[config.mk]
export PLATFORM = asap7
export DESIGN_NAME = xmem_rd_arbiter
export DESIGN_NICKNAME = d
export VERILOG_FILES = /design/src/rtl/xmem_rd_arbiter.sv
export SDC_FILE = /design/constraint.sdc
export NUM_CORES = 1
export LEC_CHECK = 0
export BUFFER_PORTS_ARGS = -buffer_cell BUFx4_ASAP7_75t_R
export CAP_MARGIN = 30
export CORE_AREA = 1 1 24.2 24.4
export CORNER = BC
export CTS_CLUSTER_SIZE = 25
export DETAILED_ROUTE_END_ITERATION = 7
export DIE_AREA = 0 0 25.2 25.4
export GPL_TIMING_DRIVEN = 0
export PLACE_DENSITY_LB_ADDON = 0.12
export REMOVE_ABC_BUFFERS = 1
export SYNTH_ARGS = -nofsm -noshare
export SYNTH_HDL_FRONTEND = slang
export SYNTH_SLANG_ARGS = --single-unit
[constraint.sdc]
# times in ps, capacitances in fF
create_clock -name clk -period 590 [get_ports clk]
set_input_delay 147.5 -clock clk [delete_from_list [all_inputs] [get_ports clk]]
set_output_delay 147.5 -clock clk [all_outputs]
set_load 2 [all_outputs]
[src/rtl/xmem_rd_arbiter.sv]
// rtl/xmem_rd_arbiter.sv - round-robin arbiter sharing the XMEM read port between read clients
// Holds one grant per whole transaction and steers mem_valid back to the winner only.
package xbox_def_pkg;
  parameter int XMEM_ADDR_WIDTH    = 24;
  parameter int BYTES_PER_MEM_LINE = 32;
endpackage

module xmem_rd_arbiter
  import xbox_def_pkg::*;
#(
  parameter int NUM_CLIENTS = 4,
  parameter int CNT_W       = 16
) (
  input  logic                                   clk,
  input  logic                                   rst_n,
  input  logic [NUM_CLIENTS-1:0]                 cl_req,
  input  logic [NUM_CLIENTS*XMEM_ADDR_WIDTH-1:0] cl_addr,
  input  logic [NUM_CLIENTS*6-1:0]               cl_size,
  output logic [NUM_CLIENTS-1:0]                 cl_valid,
  output logic [BYTES_PER_MEM_LINE*8-1:0]        cl_data,
  output logic                                   mem_req,
  output logic [XMEM_ADDR_WIDTH-1:0]             mem_start_addr,
  output logic [5:0]                             mem_size_bytes,
  input  logic                                   mem_valid,
  input  logic [BYTES_PER_MEM_LINE*8-1:0]        mem_data,
  output logic                                   busy,
  output logic [$clog2(NUM_CLIENTS)-1:0]         gnt_id,
  output logic [NUM_CLIENTS*CNT_W-1:0]           gnt_cnt
);
  localparam int IDW = $clog2(NUM_CLIENTS);

  typedef enum logic {IDLE = 1'b0, BUSY = 1'b1} state_t;

  state_t                     state_q, state_d;
  logic [IDW-1:0]             gnt_q, gnt_d, last_q, last_d;
  logic [IDW-1:0]             pick_id, idx;
  logic                       pick_valid, done;
  logic [CNT_W-1:0]           cnt_q [NUM_CLIENTS];
  logic [XMEM_ADDR_WIDTH-1:0] addr_arr [NUM_CLIENTS];
  logic [5:0]                 size_arr [NUM_CLIENTS];

  for (genvar g = 0; g < NUM_CLIENTS; g++) begin : g_unpack
    assign addr_arr[g]                 = cl_addr[g*XMEM_ADDR_WIDTH +: XMEM_ADDR_WIDTH];
    assign size_arr[g]                 = cl_size[g*6 +: 6];
    assign gnt_cnt[g*CNT_W +: CNT_W]   = cnt_q[g];
  end

  // Scan from farthest to nearest so the first requester after last wins.
  always_comb begin
    pick_valid = 1'b0;
    pick_id    = '0;
    idx        = '0;
    for (int k = NUM_CLIENTS; k >= 1; k--) begin
      idx = IDW'((int'(last_q) + k) % NUM_CLIENTS);
      if (cl_req[idx]) begin
        pick_valid = 1'b1;
        pick_id    = idx;
      end
    end
  end

  always_comb begin
    state_d = state_q;
    gnt_d   = gnt_q;
    last_d  = last_q;
    done    = 1'b0;
    case (state_q)
      IDLE: begin
        if (pick_valid) begin
          state_d = BUSY;
          gnt_d   = pick_id;
        end
      end
      BUSY: begin
        if (mem_valid) begin
          state_d = IDLE;
          last_d  = gnt_q;
          done    = 1'b1;
        end else if (!cl_req[gnt_q]) begin
          state_d = IDLE;
          last_d  = gnt_q;
        end
      end
      default: state_d = IDLE;
    endcase
  end

  always_ff @(posedge clk or negedge rst_n) begin
    if (!rst_n) begin
      state_q <= IDLE;
      gnt_q   <= '0;
      last_q  <= IDW'(NUM_CLIENTS - 1);
    end else begin
      state_q <= state_d;
      gnt_q   <= gnt_d;
      last_q  <= last_d;
    end
  end

  always_ff @(posedge clk or negedge rst_n) begin
    if (!rst_n) begin
      for (int i = 0; i < NUM_CLIENTS; i++) cnt_q[i] <= '0;
    end else if (done && (cnt_q[gnt_q] != '1)) begin
      cnt_q[gnt_q] <= cnt_q[gnt_q] + CNT_W'(1);
    end
  end

  assign busy           = (state_q == BUSY);
  assign gnt_id         = gnt_q;
  assign cl_data        = mem_data;
  assign mem_start_addr = addr_arr[gnt_q];
  assign mem_size_bytes = size_arr[gnt_q];
  // Drop the request in the data cycle, as a client would.
  assign mem_req        = busy & cl_req[gnt_q] & ~mem_valid;

  always_comb begin
    cl_valid = '0;
    if (busy && mem_valid) cl_valid[gnt_q] = 1'b1;
  end
endmodule

==> results.json, run 1 <==
{
  "setup_tns_ps": 0,
  "n_antenna_cell": 0,
  "cts.sinks": 69,
  "n_fill_cell": 2452,
  "fin_nets": 1302,
  "fin_crit_sh_pct": 85.59,
  "avgSynthCellArea_um2": 0.1082,
  "drv_cap": 0,
  "dr_wl_m3_um": 1533,
  "maxSlewViolCount": 0,
  "dp.cells": 1080,
  "netlist_top_cells_area": "DFFASRHQNx1 27%, BUFx2 22%, AO21x1 7.3%",
  "die_height_um": 25.40,
  "status": "completed",
  "hpwl_um": 10760,
  "critPathBufInv": 1,
  "dominantRegCellSynth": "DFFASRHQNx1",
  "syn_to_final_growth_pct": 13.32,
  "rows": 86,
  "timing.critical_path.depth": 8,
  "setup_viol": 0,
  "worstHoldPathType": "reg -> reg",
  "reg2regPathDepth": 8,
  "drc_errors": 0,
  "clk_pin_slew_ps": 13,
  "p_leak_nw": 65.60,
  "arrival_ps": 542,
  "routedWlPerCell_um": 10.65,
  "antenna_left": 0,
  "max_freq_ghz": 1.980,
  "yosysWarnings": 1,
  "crit_required_ps": 627,
  "initial_core_util_pct": 18.25,
  "drive_gt1_share_pct": 50.76,
  "synth-seq-area-share_pct": 26.64,
  "critPathSlowestCell": "AND4x2",
  "grt_pass1_vias": 7179,
  "viasPerCell": 7.947,
  "utilization_pct": 20.68,
  "crit_type": "reg -> reg",
  "fin_worst_skew_ps": 3.563,
  "port_buffers": 228,
  "firstDrtPassIters": 4,
  "die-width_um": 25.20,
  "synthesis.area_um2": 98.17,
  "crit_path_max_incr_delay_ps": 109,
  "async_reset_ff_share_pct": 100.0,
  "ir_drop_mv": 2.513,
  "crit_path_start_kind": "register",
  "fin_area_um2": 111.2,
  "cts_max_path_buffers": 2,
  "yosysTopAreaCellShare_pct": 26.64,
  "h-tree-depth": 3,
  "critPathTopFamily": "simple AND/OR/NAND/NOR gates",
  "final_common_cell": "BUFx4",
  "dieArea_um2": 640.1,
  "clock_latency_ps": 43,
  "grt_max_degree": 70,
  "tightest_slew_ps": 207.3,
  "gp_congestion": 0.7666,
  "power_density_mw_per_mm2": 17700,
  "final_cell_mix": "228 x BUFx4, 82 x AO21x1, 74 x INVx1",
  "io_pins": 741,
  "worst-path-max-fanout": 60,
  "fin_cells": 1096,
  "placed_cell_area_um2": 108.7,
  "synth_seq_cells": 69,
  "cts_hold_buf": 0,
  "grt_pass1_wl_um": 13260,
  "cts_root_buf": "BUFx8",
  "cts_setup_buffers": 0,
  "hold_violations": 0,
  "total_power_w": 0.001969,
  "post_cts_resized": 0,
  "numCtsBuffers": 9,
  "rsz0062_at_grt": "no",
  "crit_chain": "BUFx12 -> NAND2x1 -> OA211x2 -> OA222x2 -> AND4x1 -> AND4x2 -> NOR2x2 -> OA21x2",
  "vias": 8710,
  "post-synth-top-area-cell": "DFFASRHQNx1",
  "core_um2": 537.9,
  "r2r_slack_ps": 85,
  "m2_length_um": 1566,
  "relSlewSlack_pct": 35.20,
  "hold_depth": 1,
  "drt_iter0_drc": 189,
  "syn_inst": 907,
  "tritoncts": "built",
  "drt_wl_total_um": 11670,
  "grt_overflow_total": 0,
  "grt_util_all_layers_pct": 21.28,
  "finalWorstPathRequiredPeriod_ps": 505.0,
  "end_kind": "register",
  "m4_length_um": 2735,
  "ys_types": 31
}
cell families after synthesis:
group           after synthesis  share of synthesized area (%)
other cells                   1                        0.04456
buf+inv                     383                          27.33
xor+xnor                     10                          1.634
compound gates              234                          25.28
flops                        69                          26.64
simple gates                210                          19.07
synth_stat cells (all sizes together), types with 2 or more instances:
master	n
BUF	307
AO21	82
INV	76
DFFASRHQN	69
AND2	67
OA21	61
OR3	47
OR2	40
OAI21	32
NAND2	29
AOI21	23
OA211	22
NOR2	13
XNOR2	9
AND3	8
AND4	5
AO211	4
OAI22	4
OA222	2
power by group:
part           switching [W]  leakage, nW  internal [W]
clock network      0.0000734         2.18      0.000105
logic               0.000649         55.2      0.000744
registers          0.0000902         8.24      0.000307
layout make-up:
cell class              instances  area, um^2  share of cell area, %
multi-input cells             454       45.14                  40.58
flip-flops and latches         69       26.16                  23.51
repair buffers                240       26.04                  23.41
well taps                     172       5.016                  4.509
inverters                      76       3.353                  3.014
tie cells                      69       3.018                  2.713
clock buffers                  14       2.362                  2.123
clock inverters                 2      0.1604                 0.1442
worst register-to-register path, stage by stage (launching register included):
cell and delay (ps):
DFFASRHQNx1 76, BUFx12 42, NAND2x1 22, OA211x2 22
OA222x2 37, AND4x1 51, AND4x2 113, NOR2x2 89
OA21x2 50
flip-flops by register name, indices dropped and copies added (netlist names):
signal	count
gnt_cnt	64
gnt_id	2
busy	1
last_q	2
final timing paths:
path                              from          end
min                        gnt_cnt[34]  gnt_cnt[34]
min reg2reg                gnt_cnt[34]  gnt_cnt[34]
max reg2reg                  gnt_id[1]   gnt_cnt[7]
max in group asynchronous        rst_n    last_q[0]
min in group asynchronous        rst_n  gnt_cnt[34]
max                          gnt_id[1]   gnt_cnt[7]
stage by stage:
stage | setup slack, ps | hold slack, ps
final | 85.01 | 38.07
after CTS | 95.20 | 38.42
after global routing | 72.72 | 39.13
after global placement | -487.9 | 37.72
after floorplan | -210.2 | 36.88
after detailed placement | 98.54 | 38.09
per-layer routing:
| layer | up-vias | part of all wire (%) | track usage (%) |
|---|---|---|---|
| M2 | 4214 | 13 | 15.49 |
| M1 | 2638 | - | - |
| M3 | 732 | 13 | 11.74 |
| M4 | 692 | 23 | 27.50 |
| M7 | - | 2.9 | 4.782 |
| M6 | 66 | 7.8 | 15.96 |
| M5 | 368 | 39 | 49.68 |
Power figures use the tool's default switching activity.
==> run 2, diff against run 1 <==
--- a/config.mk
+++ b/config.mk
@@ -5,13 +5,15 @@
 export SDC_FILE = /design/constraint.sdc
 export NUM_CORES = 1
 export LEC_CHECK = 0
+export ABC_AREA = 1
 export BUFFER_PORTS_ARGS = -buffer_cell BUFx4_ASAP7_75t_R
 export CAP_MARGIN = 30
-export CORE_AREA = 1 1 24.2 24.4
+export CORE_AREA = 1 1 24.1 24.3
 export CORNER = BC
 export CTS_CLUSTER_SIZE = 25
 export DETAILED_ROUTE_END_ITERATION = 7
-export DIE_AREA = 0 0 25.2 25.4
+export DIE_AREA = 0 0 25.1 25.3
+export GPL_ROUTABILITY_DRIVEN = 0
 export GPL_TIMING_DRIVEN = 0
 export PLACE_DENSITY_LB_ADDON = 0.12
 export REMOVE_ABC_BUFFERS = 1
==> run 2 against run 1 <==
Against the previous run: core utilization is 0.93 points higher; register-to-register slack got worse by 5 ps; flip-flop and latch count unchanged; sequential share of layout area down 0.91 points; clock power increased by 6%.
==> results.json, run 2 <==
{
  "fin_area_um2": 115.7,
  "synth.cells.most_frequent": "269 x BUFx2, 118 x NAND2x1, 81 x INVx1",
  "drt_iter0_drc": 164,
  "worstHoldPathType": "reg -> reg",
  "grt_util_all_layers_pct": 22.66,
  "rows": 86,
  "setup_viol": 0,
  "relSlewSlack_pct": 32.75,
  "h-tree-depth": 3,
  "cts_hold_buf": 0,
  "p_int_w": 0.0006016,
  "antenna_left": 0,
  "p_comb_share_pct": 67.0,
  "swShare_pct": 49.19,
  "clock_latency_ps": 43,
  "rr_startpoint": "gnt_id[1]",
  "post_cts_resized": 0,
  "final_common_cell": "BUFx4",
  "synth_seq_cells": 69,
  "largest_reg_flops": 64,
  "firstDrtPassIters": 5,
  "net-switching-power_w": 0.0005826,
  "syn_to_final_growth_pct": 12.09,
  "grt_max_degree": 70,
  "setup_tns_ps": 0,
  "dominantRegCellSynth": "DFFASRHQNx1",
  "routedWlPerCell_um": 11.23,
  "drive_gt1_share_pct": 38.07,
  "hold_violations": 0,
  "r2r_slack_ps": 80,
  "avgSynthCellArea_um2": 0.1161,
  "cts_setup_buffers": 0,
  "cts_root_buf": "BUFx8",
  "dr_wl_m3_um": 1518,
  "finalWorstPathRequiredPeriod_ps": 550.0,
  "async_reset_ff_share_pct": 100.0,
  "grt_pass1_vias": 6983,
  "syn_inst": 889,
  "dieArea_um2": 635.0,
  "yosysWarnings": 1,
  "die-width_um": 25.10,
  "post-synth-top-area-cell": "DFFASRHQNx1",
  "end_kind": "output pin",
  "fin_nets": 1300,
  "final_cell_mix": "228 x BUFx4, 118 x NAND2x1, 81 x INVx1",
  "initial_core_util_pct": 19.28,
  "max_freq_ghz": 1.818,
  "drc_errors": 0,
  "worst-path-max-fanout": 36,
  "numCtsBuffers": 9,
  "port_buffers": 228,
  "post-place-ws_ps": 89.38,
  "grt_overflow_total": 0,
  "crit_path_start_kind": "register",
  "fin_crit_sh_pct": 93.22,
  "power_density_mw_per_mm2": 10230,
  "grt_pass1_wl_um": 13900,
  "ir_drop_mv": 2.318,
  "hpwl_um": 11480,
  "p_leak_nw": 64.48,
  "crit_path_end": "mem_size_bytes[4]",
  "die_height_um": 25.30,
  "yosysTopAreaCellShare_pct": 25.34,
  "yosys.cell_count.top_type": "BUFx2",
  "synthesis.area_um2": 103.2,
  "vias": 8421,
  "clock_power_share_pct": 15.9,
  "m4_length_um": 2513,
  "timing.critical_path.from": "gnt_id[1]",
  "m2_length_um": 1593,
  "viasPerCell": 7.697,
  "seq_power_share_pct": 17.1,
  "core_um2": 535.4,
  "tightest_slew_ps": 215.2,
  "synth-seq-area-share_pct": 25.34,
  "tritoncts": "built",
  "status": "completed",
  "drt_wl_total_um": 12290,
  "n_antenna_cell": 0,
  "clk_pin_slew_ps": 14,
  "crit_type": "reg -> out",
  "maxSlewViolCount": 0,
  "rr_endpoint": "gnt_cnt[17]",
  "ys_types": 30,
  "cts.sinks": 69,
  "reg2regPathDepth": 10,
  "cts_max_path_buffers": 2,
  "io_pins": 741,
  "fin_worst_skew_ps": 3.566,
  "total_power_w": 0.001184,
  "placed_cell_area_um2": 113.1,
  "drv_cap": 0,
  "arrival_ps": 403,
  "crit_required_ps": 443,
  "netlist_top_cells_area": "DFFASRHQNx1 25%, BUFx2 19%, NAND2x1 10%",
  "rsz0062_at_grt": "no",
  "layout_setup_ws_ps": 39.99
}
run 2: changes by cell type after synthesis, sizes merged, moves of 22 or more:
| cell | previous run | this run |
|---|---|---|
| NAND2 | 29 | 173 |
| AO21 | 82 | 12 |
| NOR2 | 13 | 76 |
| OA21 | 61 | 0 |
| AND2 | 67 | 19 |
| OR3 | 47 | 0 |
| OR2 | 40 | 0 |
| OAI21 | 32 | 65 |
| AO22 | 1 | 31 |
| AO221 | 0 | 30 |
| OA211 | 22 | 0 |
run 2: per-stage QoR:
stage | hold slack [ps] | cells | util [%]
5_1_grt | 43.37 | 1094 | 21.61
3_5_place_dp | 42.04 | 1078 | 21.12
3_3_place_gp | 41.91 | 1071 | 20.89
6_report | 42.18 | 1094 | 21.61
4_1_cts | 42.33 | 1094 | 21.61
2_1_floorplan | 40.72 | 671 | -
run 2: per-layer routing:
metal | global-route usage (%) | up-vias | part of all wire, %
M1 | - | 2547 | -
M2 | 15.61 | 4110 | 13
M3 | 11.95 | 663 | 12
M4 | 25.71 | 559 | 20
M5 | 56.27 | 450 | 42
M6 | 18.92 | 92 | 8.8
M7 | 6.237 | - | 3.3
run 2: power by group through the flow:
stage	Combinational, W	Sequential [W]	Clock, W
5_1_grt	0.000828	0.000205	0.000196
3_5_place_dp	0.000800	0.000206	0
6_report	0.000793	0.000202	0.000189
3_3_place_gp	0.000776	0.000223	0
4_1_cts	0.000804	0.000203	0.000189
2_1_floorplan	0.000461	0.000210	0
run 2: logic make-up after synthesis:
kind of cell           Yosys count  share of synthesized area, %
buffers and inverters          376                         26.28
AO/OA/AOI/OAI                  158                         19.11
XOR/XNOR                         9                         1.398
AND/OR/NAND/NOR                276                         27.84
flip-flops                      69                         25.34
other                            1                       0.04237
run 2: how the worst min path moves through the flow:
stage	start	slack (ps)	depth (start not counted)	to
floorplan	busy	41	1	busy
global placement	busy	42	1	busy
detailed placement	busy	42	1	busy
CTS	busy	42	1	busy
global route	busy	43	1	busy
finish	busy	42	1	busy
run 2: cell type report:
type	instances	area [um^2]
multi-input combinational	443	49.91
tie	69	3.018
timing repair buffer	235	24.52
clock inverter	3	0.2916
sequential	69	26.16
clock buffer	13	2.347
inverter	90	4.461
tap	172	5.016
fill	2394	419.7
run 2: critical path, cell delays in order (launching register included):
cell and delay, ps:
DFFASRHQNx1 109, INVx3 66, NOR2x2 66, AO22x1 40
AO221x1 25, BUFx4 22
